[config.mk]
export PLATFORM = ihp-sg13g2
export DESIGN_NAME = mul_sequencer
export DESIGN_NICKNAME = d
export VERILOG_FILES = /design/src/rtl/legv8_pkg.sv /design/src/rtl/mul_sequencer.sv
export SDC_FILE = /design/constraint.sdc
export NUM_CORES = 1
export LEC_CHECK = 0
export BUFFER_PORTS_ARGS = -buffer_cell sg13g2_buf_2
export CORE_ASPECT_RATIO = 1.25
export CORE_MARGIN = 20
export CORE_UTILIZATION = 35
export DETAILED_ROUTE_END_ITERATION = 8
export PLACE_DENSITY = 0.54
export SLEW_MARGIN = 10
export SYNTH_ARGS = -nofsm -noshare
export SYNTH_HDL_FRONTEND = slang
export SYNTH_SLANG_ARGS = --single-unit
[constraint.sdc]
create_clock -name clk -period 1.5 [get_ports clk]
set_input_delay 0.075 -clock clk [delete_from_list [all_inputs] [get_ports clk]]
set_output_delay 0.075 -clock clk [all_outputs]
set_load 0.05 [all_outputs]
[src/rtl/legv8_pkg.sv]
// Shared LEGv8 definitions: ALU control encodings and the multiply sequencer state type.
package legv8_pkg;

   localparam logic [3:0] ALU_AND   = 4'b0000;
   localparam logic [3:0] ALU_OR    = 4'b0001;
   localparam logic [3:0] ALU_ADD   = 4'b0010;
   localparam logic [3:0] ALU_SUB   = 4'b0110;
   localparam logic [3:0] ALU_PASSB = 4'b0111;

   typedef enum logic [1:0] {
      IDLE,
      RUN,
      DONE
   } mul_state_t;

endpackage

[src/rtl/mul_sequencer.sv]
// Iterative shift-add multiplier controller that borrows the execute-stage ALU
// for each accumulate step and performs the operand shifts locally.
module mul_sequencer
   import legv8_pkg::*;
#(
   parameter int N = 64
) (
   input  logic         clk,
   input  logic         reset,
   input  logic         start,
   input  logic         abort,
   input  logic [N-1:0] mcand_in,
   input  logic [N-1:0] mplr_in,
   input  logic [N-1:0] alu_result,
   output logic [N-1:0] alu_a,
   output logic [N-1:0] alu_b,
   output logic [3:0]   alu_ctrl,
   output logic         busy,
   output logic         done,
   output logic [N-1:0] result
);

   localparam int CW = $clog2(N);

   mul_state_t      state_q;
   logic [N-1:0]    acc_q;
   logic [N-1:0]    mcand_q;
   logic [N-1:0]    mplr_q;
   logic [CW-1:0]   cnt_q;
   logic [N-1:0]    result_q;

   logic [N-1:0]    acc_d;
   logic            lastIter;

   // The add is only kept when the current multiplier bit is set.
   always_comb begin
      acc_d    = mplr_q[0] ? alu_result : acc_q;
      lastIter = (mplr_q[N-1:1] == '0) || (cnt_q == CW'(N - 1));
   end

   always_ff @(posedge clk or negedge reset) begin
      if (!reset) begin
         state_q  <= IDLE;
         acc_q    <= '0;
         mcand_q  <= '0;
         mplr_q   <= '0;
         cnt_q    <= '0;
         result_q <= '0;
      end else begin
         unique case (state_q)
            IDLE: begin
               if (start && !abort) begin
                  if (mplr_in != '0) begin
                     state_q <= RUN;
                     acc_q   <= '0;
                     mcand_q <= mcand_in;
                     mplr_q  <= mplr_in;
                     cnt_q   <= '0;
                  end else begin
                     state_q  <= DONE;
                     result_q <= '0;
                  end
               end
            end
            RUN: begin
               if (abort) begin
                  state_q <= IDLE;
               end else begin
                  acc_q   <= acc_d;
                  mcand_q <= mcand_q << 1;
                  mplr_q  <= mplr_q >> 1;
                  cnt_q   <= cnt_q + CW'(1);
                  if (lastIter) begin
                     state_q  <= DONE;
                     result_q <= acc_d;
                  end
               end
            end
            DONE: begin
               state_q <= IDLE;
            end
            default: begin
               state_q <= IDLE;
            end
         endcase
      end
   end

   // Outputs are pure state decodes so that start never reaches them combinationally.
   assign busy     = (state_q == RUN);
   assign done     = (state_q == DONE);
   assign alu_a    = busy ? acc_q : '0;
   assign alu_b    = busy ? mcand_q : '0;
   assign alu_ctrl = busy ? ALU_ADD : ALU_AND;
   assign result   = result_q;

endmodule

After elaboration in Yosys (flattened, before gate mapping)
Index checks and enable logic that the tools add are counted.
- flip-flop bits (word level): 264
- logic and storage cells: 56
- multiplexer cells: 30
- reductions and logical operators: 10
- eq/ne operators: 9
- add/sub/neg operators: 1
- operators by type and width (operator ; number):
    $mux W64 ; 16
    $pmux W64 S2 ; 4
    $reduce_bool A64 Y1 ; 1
    $logic_not A63 Y1 ; 1
    $mux W6 ; 3
    $pmux W6 S2 ; 1
    $mux W2 ; 5
    $ne A2 B2 Y1 const B ; 4
    $add A6 B1 Y6 const B ; 1
    $eq A6 B6 Y1 const B ; 1
    $reduce_and A5 Y1 ; 1
    $pmux W2 S2 ; 1
    $reduce_and A4 Y1 ; 1
    $ne A3 B2 Y1 const B ; 1
    $eq A2 B1 Y1 const B ; 1
    $eq A2 B2 Y1 const B ; 1
    $logic_not A2 Y1 ; 1
    $ne A2 B1 Y1 const B ; 1
    $reduce_and A2 Y1 ; 1
    $reduce_bool A2 Y1 ; 1
    $logic_and A1 B1 Y1 ; 1
    $logic_not A1 Y1 ; 1
    $logic_or A1 B1 Y1 ; 1

Logic depth before layout (Yosys ltp)
Gate-level depths: netlist (run 1).
- word-level depth: 5
- gate-level depth with buffers: 9
- gate-level depth less buffers: 5

Least setup slack after synthesis (run 1)
No wires, ideal clock.
- path kind: input-to-reg
- start: in mplr_in[52]
- end: reg mcand_q[13]
- slack: 184 ps
- data required time: 1378 ps
- stages: 9
- arrival: 1194 ps
- cell sequence: nor4_1 -> nand4_1 -> or4_1 -> buf_2 -> o21ai_1 -> buf_8 -> buf_16 -> buf_16 -> mux2_1
- word-level cells in the longest chain between the ends: 3
- RTL lines (what ; RTL line ; source):
    from (decl) ; mul_sequencer.sv:13 ; input logic [N-1:0] mplr_in,
    $reduce_bool A64 Y1 ; mul_sequencer.sv:53 ; if (mplr_in != '0) begin
    $ne A2 B2 Y1 (no source line) ; -- ;
    $reduce_and A4 Y1 (no source line) ; -- ;
    to (signal assigned) ; mul_sequencer.sv:56 ; mcand_q <= mcand_in;
    to (signal assigned) ; mul_sequencer.sv:70 ; mcand_q <= mcand_q << 1;
    to (decl) ; mul_sequencer.sv:27 ; logic [N-1:0] mcand_q;
Every way passes these cells.
A chain may end at the register's enable or synchronous reset.

Final worst setup path (run 1)
- start: in mplr_in[27]
- end: reg mcand_q[30]
Same word-level chain as after synthesis.

==> results.txt, run 1 <==
After detailed routing, the number of remaining DRC violations is 0. The share of total power consumed by net switching is 0.228. Setup total negative slack on the finished layout was measured at -1500 ps. Setup repair after global routing could not meet its margin everywhere.

The tree is rooted in a sg13g2_buf_16. The number of antenna diodes in the final layout is 0. Power spread over the standard cell area amounts to 666 nW/um^2. The slowest stage of the critical path belongs to the cell sg13g2_or4_1.

Summed over all layers, the global routing overflow is 0. Together, buffers and inverters on the worst path number 6. For the final database, setup skew stands at 6.97 ps. The run gives 0.493 as the register area share after synthesis. The time the final worst path needs with I/O delays and setup is 1540 ps. Kind of capture point of the worst setup path: a flip-flop. STA classifies the critical path startpoint as a primary input. The full die area is 98700 um^2. The hold violation total from the final report was 0; the count of buffers inserted at the top-level ports was 390. The cell count after synthesis came out at 1394. The number of max-capacitance violations reported is 0, and the number of distinct library cells after synthesis is 26.

For the max-fanout violation count, the log shows 0. The total clock buffers created by CTS came out at 42. The share of the cycle needed by the critical path after routing came out at 1.03. For the total wire length, the log shows 70500 um.

The proportion of layout cells with a drive suffix above 1 is 0.290, and the worst IR drop on VDD is 13.8 mV. The worst slew margin relative to its limit came out at 0.901. In the post-synthesis netlist, the biggest area contributors are sg13g2_dfrbpq_1 (49%), sg13g2_mux2_1 (17%), sg13g2_a21o_1 (6.5%). Data on the critical path is required at its endpoint by 1640 ps. The critical path goes through buf_16 > nor4_2 > nand4_1 > or4_1 > buf_1 > o21ai_1 > buf_2 > buf_16 > buf_16 > buf_1 > mux2_1. The H-tree generated during clock tree synthesis spans 3 levels. The overall track demand over capacity in global routing is 0.0912. The sequential share of power is 0.497. Summed over all cells, the static leakage comes to 2680 nW. The average size of a mapped cell was 18.8 um^2. 394 I/O pins were placed.

The longest clock path from root to sink contains 3 buffers. Once detail routing completed, the nets flagged for antenna violations numbered 0. Summed over all nets, the half-perimeter wirelength after detailed placement is 57300 um.

The initial core utilization came out at 0.355. The die is 285 um wide. Highest fanout seen on the critical path: 8. The worst hold path belongs to the class primary input to flip-flop. In this run the register-to-register setup slack is -20 ps. For this floorplan the total number of well-tap instances is 0. The clock transition at the register clock pins on the worst setup and hold paths after CTS works out to 20 ps.

The run gives 0.608 as the global placer's final weighted congestion. TritonCTS built the clock tree. For the critical path data arrival time, the log shows 1690 ps. Cell repeated most along the worst path: sg13g2_buf_16. Before antenna repair, the detailed router went through 4 iterations.

Setup violations remaining at the end of the flow were counted as 90. The run gives 1 as the count of warnings emitted by yosys. In the final design database the tool counted 2299 nets. The number of vias in the routed layout is 12700, and the clock latency reported for the late side of the worst-skew pair is 270 ps. In this design, the stage delay of the slowest critical-path cell is 310 ps.

The initial antenna violation count is 0, and the net switching power is 0.00550 W. The measured slew at the worst slew-check pin works out to 247 ps. The timing-limited maximum frequency is 648 MHz.

After detailed routing, the average wire length per cell comes to 33.4 um. The most frequently used cell type in the post-synthesis netlist was sg13g2_dfrbpq_1. Number of global-route vias before repair: 13900.

Among all flip-flop cells after synthesis, the most frequent one is sg13g2_dfrbpq_1. From synthesis to final layout, the design area changed by 38.0%. For this design, the sink count on the clock tree is 264. Minimum setup slack in the final design: -44.1 ps.

The kind of cell with the highest combined delay on the critical path is simple AND/OR/NAND/NOR gates. The die height was 346 um. The flow ran to the end, but the final reports show violations. Dividing the detail-routed via count by the number of cells gives 6.03. After floorplanning, the core was sized to cover 74000 um^2.

The fraction of post-synthesis cell area in the top cell type by area is 0.493. Counting flops and latches in the post-synthesis netlist gives 264. For the proportion of power drawn by combinational gates, the log shows 0.214. After floorplanning, the core was divided into 80 placement rows. Counting instances in the post-synthesis netlist gives the leading cell types as sg13g2_dfrbpq_1 (264), sg13g2_mux2_1 (239), sg13g2_and2_1 (178). The critical path in this run is classified as primary input to flip-flop. The internal cell power was 0.0187 W; the DRC marker count from the first detailed-route iteration was 573.

sg13g2_dfrbpq_1 takes more of the synthesized area than any other cell. The logs give 9 for the pin count of the biggest net entering global routing and 0 for the number of pins exceeding their max-slew limit in the final report. The share of the core filled with cells in the final layout was 0.490; the proportion of power drawn by the clock network was 0.289. The post-synth design cell area was 26300 um^2; the first-pass GRT wire length was 104000 um. The checks that failed: negative setup slack.
layer usage:
metal   vias up  routed length [um]  track usage
Metal1     6649                   -            -
Metal2     5889               34600        0.206
Metal3      162               35100        0.162
Metal4        3                 808     0.000172
Metal5        -                  24            0
stage by stage:
stage	hold slack (ps)	power, W	area, um^2	cells	setup WS, ps
after global routing	38.0	0.0250	36200	2108	-156
after CTS	26.0	0.0240	35200	2098	-63.4
after global placement	241	0.0169	32100	2033	-362
after floorplan	128	0.0151	26300	1396	184
final	70.9	0.0242	36200	2108	-44.1
after detailed placement	241	0.0169	32100	2033	-367
registers in the layout (all words and copies together), names as in the netlist:
name	count
result	64
cnt_q	6
state_q	2
mplr_q	64
mcand_q	64
acc_q	64
timing repair:
item,CTS,global route
setup buffers,14,11
endpoints found under the hold margin,1,0
hold buffers,2,0
pin swaps,36,27
gates resized for setup,72,80
endpoints found under the setup margin,310,337
cell families (layout without fill, tap and decap cells):
kind of cell | Yosys count | after routing | synth area share
and+or+nand+nor | 533 | 533 | 0.190
DFF | 264 | 264 | 0.493
muxes | 239 | 239 | 0.165
AOI/OAI and AO/OA | 223 | 223 | 0.0956
buffers and inverters | 134 | 846 | 0.0569
other | 1 | 3 | 0.000276
worst register-to-register path, stage delays in order, from the launching register on:
cell and delay (ps):
sg13g2_dfrbpq_2 180, sg13g2_nor4_2 140, sg13g2_buf_2 110, sg13g2_nand4_1 130, sg13g2_buf_2 120, sg13g2_or4_2 240
sg13g2_buf_8 100, sg13g2_buf_16 100, sg13g2_buf_16 90, sg13g2_nand3_1 50, sg13g2_nand4_1 120
final cells by class:
cell class              count  area, um^2
clock buffers              49        2220
flip-flops and latches    264       12900
fillers                  4212       37800
multi-input cells         995       11900
tie cells                   3        21.8
repair buffers            791        9120
inverters                   6        34.5
worst paths after layout:
path	startpoint	endpoint	depth (start not counted)
setup reg to reg	mplr_q[35]	result[24]	10
hold reg to reg	mcand_q[5]	mcand_q[5]	1
max in group asynchronous	reset	mplr_q[37]	4
min in group asynchronous	reset	mcand_q[9]	2
setup / recovery	mplr_in[27]	mcand_q[30]	11
hold / removal	mcand_in[0]	mcand_q[0]	3
power by group through the flow:
stage / clock, W / sequential (W) / combinational, W
final: 0.00697 / 0.0120 / 0.00516
after CTS: 0.00704 / 0.0120 / 0.00498
after detailed placement: 0 / 0.0121 / 0.00488
after global routing: 0.00732 / 0.0122 / 0.00555
after floorplan: 0 / 0.0122 / 0.00290
after global placement: 0 / 0.0120 / 0.00482
cells in the final DEF, fill, tap and decap left out, types with 3 or more instances in the layout:
master,synthesis,final
sg13g2_a21o_1,134,134
sg13g2_a21oi_1,19,19
sg13g2_and2_1,178,178
sg13g2_buf_1,85,244
sg13g2_buf_16,6,96
sg13g2_buf_2,20,433
sg13g2_buf_4,1,30
sg13g2_buf_8,16,35
sg13g2_dfrbpq_1,264,261
sg13g2_dfrbpq_2,0,3
sg13g2_inv_1,6,5
sg13g2_mux2_1,239,239
sg13g2_nand2_1,68,68
sg13g2_nand3_1,132,132
sg13g2_nand4_1,72,72
sg13g2_nor2_1,3,3
sg13g2_nor2b_1,18,18
sg13g2_nor3_1,20,19
sg13g2_nor4_1,28,22
sg13g2_nor4_2,5,11
sg13g2_o21ai_1,70,70
sg13g2_tielo,1,3
Note: power is estimated with default switching activity, not from simulation.
==> run 2, diff against run 1 <==
Settings changed: CORE_UTILIZATION 35 to 40, CTS_CLUSTER_SIZE set to 5, PLACE_DENSITY 0.54 to 0.74.
==> run 2 against run 1 <==
  * The flow still finishes with violations (negative setup slack)
  * First-iteration DRC count grew 19%
  * Clock skew grew 2.2 ps
  * Worst setup slack gained 23 ps
  * Critical path depth shrank 1
  * Via count grew 3.7%
  * Sequential share of layout area grew 0.35 points
  * Largest power group unchanged
  * Clock power grew 26%
  * Non-clock buffer count shrank 16
  * Register-to-register slack is essentially flat
  * Critical path type is now flip-flop to flip-flop
==> results.txt, run 2 (synthesized netlist as in run 1, its figures left out) <==
The flow ran to the end, but the final reports show violations. Failing checks: negative setup slack (unchanged). The highest fanout seen on the critical path came out at 8 (unchanged). The kind of capture point of the worst setup path was a flip-flop (unchanged). The minimum hold slack was 63.1 ps (was 70.9 ps); the maximum root-to-sink buffer count was 3 (unchanged). The critical register-to-register path endpoint is result[19] (was result[24]).

For the hold violation total from the final report, the log shows 0 (unchanged). The number of max-capacitance violations reported came out at 0 (unchanged). The most frequent standard cell in the layout excluding fill and tap cells is sg13g2_buf_2 (unchanged). The tools report the sequential share of power as 0.467 (was 0.497). The tools report the total Metal4 wirelength after detailed routing as 1890 um (was 808 um). The number of failing setup endpoints in the final timing report is 11 (was 90), and the routed wire length per instance is 32.6 um (was 33.4 um). The tools report the DRC marker count from the first detailed-route iteration as 680 (was 573). The source of the worst register-to-register timing path is mplr_q[1] (was mplr_q[35]). The antenna cell count came out at 0 (unchanged).

The critical path start-end classification was flip-flop to flip-flop (was primary input to flip-flop). The area overhead of the layout relative to synthesis works out to 36.8% (was 38.0%). The run gives 3 (unchanged) as the number of levels in the clock H-tree. The proportion of power drawn by the clock network was 0.341 (was 0.289); the detailed-router iteration count before antenna repair was 4 (unchanged). The area of the core was 64900 um^2 (was 74000 um^2); the die boundary width was 269 um (was 285 um).

Proportion of layout cells with a drive suffix above 1: 0.296 (was 0.290). The length of routed Metal3 wiring is 33100 um (was 35100 um), and the total congestion overflow is 0 (unchanged). The clock sink count is 264 (unchanged). The number of nets in the layout is 2303 (was 2299), and the share of total power consumed by net switching is 0.226 (was 0.228). The logs give 102000 um (was 104000 um) for the first-pass GRT wire length and -110 ps (was -1500 ps) for the setup total negative slack. The logs give 2109 (was 2108) for the final non-filler cell total and 0.0200 W (was 0.0187 W) for the internal cell power. Total I/O pin count: 394 (unchanged). For the initial core utilization, the log shows 0.405 (was 0.355). The number of pins exceeding their max-slew limit in the final report is 0 (unchanged), and the global placer's final weighted congestion is 0.622 (was 0.608).

Timing-limited maximum frequency: 657 MHz (was 648 MHz). The power consumption was 0.0259 W (was 0.0242 W); the post-route clock skew was 9.22 ps (was 6.97 ps). The per-cell via count in the routed design works out to 6.25 (was 6.03).

The run gives 87900 um^2 (was 98700 um^2) as the full die area. The logs give 62 (was 42) for the total clock buffers created by CTS and 75 (was 80) for the number of rows in the core area. The measured slew at the worst slew-check pin was 242 ps (was 247 ps); the net switching power was 0.00585 W (was 0.00550 W). The run gives 0 (unchanged) as the initial antenna violation count. TritonCTS built the clock tree. The logs give -21.0 ps (was -44.1 ps) for the minimum setup slack in the final design and 270 ps (about the same) for the clock latency reported for the late side of the worst-skew pair. The share of the cycle needed by the critical path after routing came out at 1.01 (was 1.03). Power density over the cells: 720 nW/um^2 (was 666 nW/um^2). The class of the tightest hold or removal check is primary input to asynchronous set/reset pin (was primary input to flip-flop). Number of design rule violations left after detail routing: 0 (unchanged). The finished layout cell area is 35900 um^2 (was 36200 um^2), and the setup slack on the worst flop-to-flop path is -20 ps (about the same). The detailed-routing wirelength on Metal2 is 33800 um (was 34600 um).

Max-fanout violation count: 0 (unchanged). The tools report the number of global-route vias before repair as 13900 (about the same). The number of vias in the routed layout was 13200 (was 12700). Setup repair after global routing could not meet its margin everywhere.

Library cell used as clock root buffer: sg13g2_buf_16 (unchanged). The die height is 326 um (was 346 um). The run gives 16.7 mV (was 13.8 mV) as the worst IR drop on VDD.

The cell leakage power was 2150 nW (was 2680 nW). The number of nets with antenna violations after detailed routing was 0 (unchanged); the total wire length was 68800 um (was 70500 um). The proportion of power drawn by combinational gates is 0.192 (was 0.214), and the detailed placement HPWL is 54100 um (was 57300 um).

For the area of placed instances, the log shows 31900 um^2 (was 32100 um^2). The count of buffers inserted at the top-level ports was 390 (unchanged). The time the final worst path needs with I/O delays and setup works out to 1520 ps (was 1540 ps). The cell count of the worst reg-to-reg path was 10 (unchanged); the worst slew margin relative to its limit was 0.903 (was 0.901). Top library cells by usage in the layout, fill and taps aside: sg13g2_buf_2 (436), sg13g2_dfrbpq_1 (257), sg13g2_buf_1 (246) (was sg13g2_buf_2 (433), sg13g2_dfrbpq_1 (261), sg13g2_buf_1 (244)).

For the well tap count, the log shows 0 (unchanged). Overall track demand over capacity in global routing: 0.0988 (was 0.0912). Startpoint class of the critical path: a flip-flop (was a primary input).

The critical path data arrival time is 1650 ps (was 1690 ps), and the critical path required time is 1630 ps (was 1640 ps). The tools report the pin count of the biggest net entering global routing as 9 (unchanged). Highest signal layer in the routed design: Metal4 (was Metal5). The instance count after placement with tap cells included was 2026 (was 2033); the clock transition at the register clock pins on the worst setup and hold paths after CTS was 20 ps (about the same).
run 2: cell count changes in the layout (fill, tap and decap cells not counted), sizes merged:
cell / previous run / this run
inv: 6 / 7
run 2: power groups by stage:
stage / clock [W] / sequential, W / combinational (W)
floorplan: 0 / 0.0122 / 0.00290
global placement: 0 / 0.0120 / 0.00471
detailed placement: 0 / 0.0121 / 0.00484
CTS: 0.00887 / 0.0121 / 0.00490
global route: 0.00917 / 0.0122 / 0.00529
finish: 0.00881 / 0.0121 / 0.00495
run 2: worst max path at each step:
stage | start | to | slack [ps] | cells after the start
final | mplr_q[1] | result[19] | -20 | 10
after global routing | mplr_q[42] | result[19] | -120 | 9
after CTS | mplr_q[38] | result[31] | -60 | 9
after detailed placement | mplr_in[22] | mplr_q[2] | -340 | 8
after global placement | mplr_in[22] | mcand_q[63] | -360 | 8
after floorplan | mplr_in[52] | mcand_q[13] | 180 | 9
run 2: worst max-delay path, cell delays in order, from the launching register on:
cell             delay [ps]
sg13g2_dfrbpq_2         180
sg13g2_nor4_2           130
sg13g2_buf_2            100
sg13g2_nand4_1          170
sg13g2_buf_1            120
sg13g2_or4_1            230
sg13g2_buf_8            100
sg13g2_buf_16            90
sg13g2_buf_16            80
sg13g2_nand3_1           40
sg13g2_nand4_1          120
run 2: what timing repair did:
item / 4_1_cts / 5_1_grt
setup buffers: 8 / 7
resized for setup: 67 / 41
endpoints found under the setup margin: 248 / 270
endpoints found under the hold margin: 1 / 0
pin swaps: 29 / 40
hold buffers: 2 / 0
run 2: cell type report:
| type | count | area, um^2 |
|---|---|---|
| Fill cell | 3341 | 29000 |
| Clock buffer | 65 | 2950 |
| Multi-Input combinational cell | 995 | 12000 |
| Tie cell | 3 | 21.8 |
| Inverter | 6 | 34.5 |
| Sequential cell | 264 | 12900 |
| Clock inverter | 1 | 5.44 |
| Timing Repair Buffer | 775 | 7940 |
run 2: stage by stage:
| stage | setup WS [ps] | utilization |
|---|---|---|
| after floorplan | 184 | - |
| after global placement | -363 | 0.491 |
| after detailed placement | -340 | 0.491 |
| after CTS | -63.6 | 0.548 |
| after global routing | -116 | 0.553 |
| final | -21.0 | 0.553 |
run 2: routing by layer:
metal,GRT usage,vias up
Metal1,-,6638
Metal2,0.229,6206
Metal3,0.170,333
Metal4,0.00185,0
Metal5,0,-
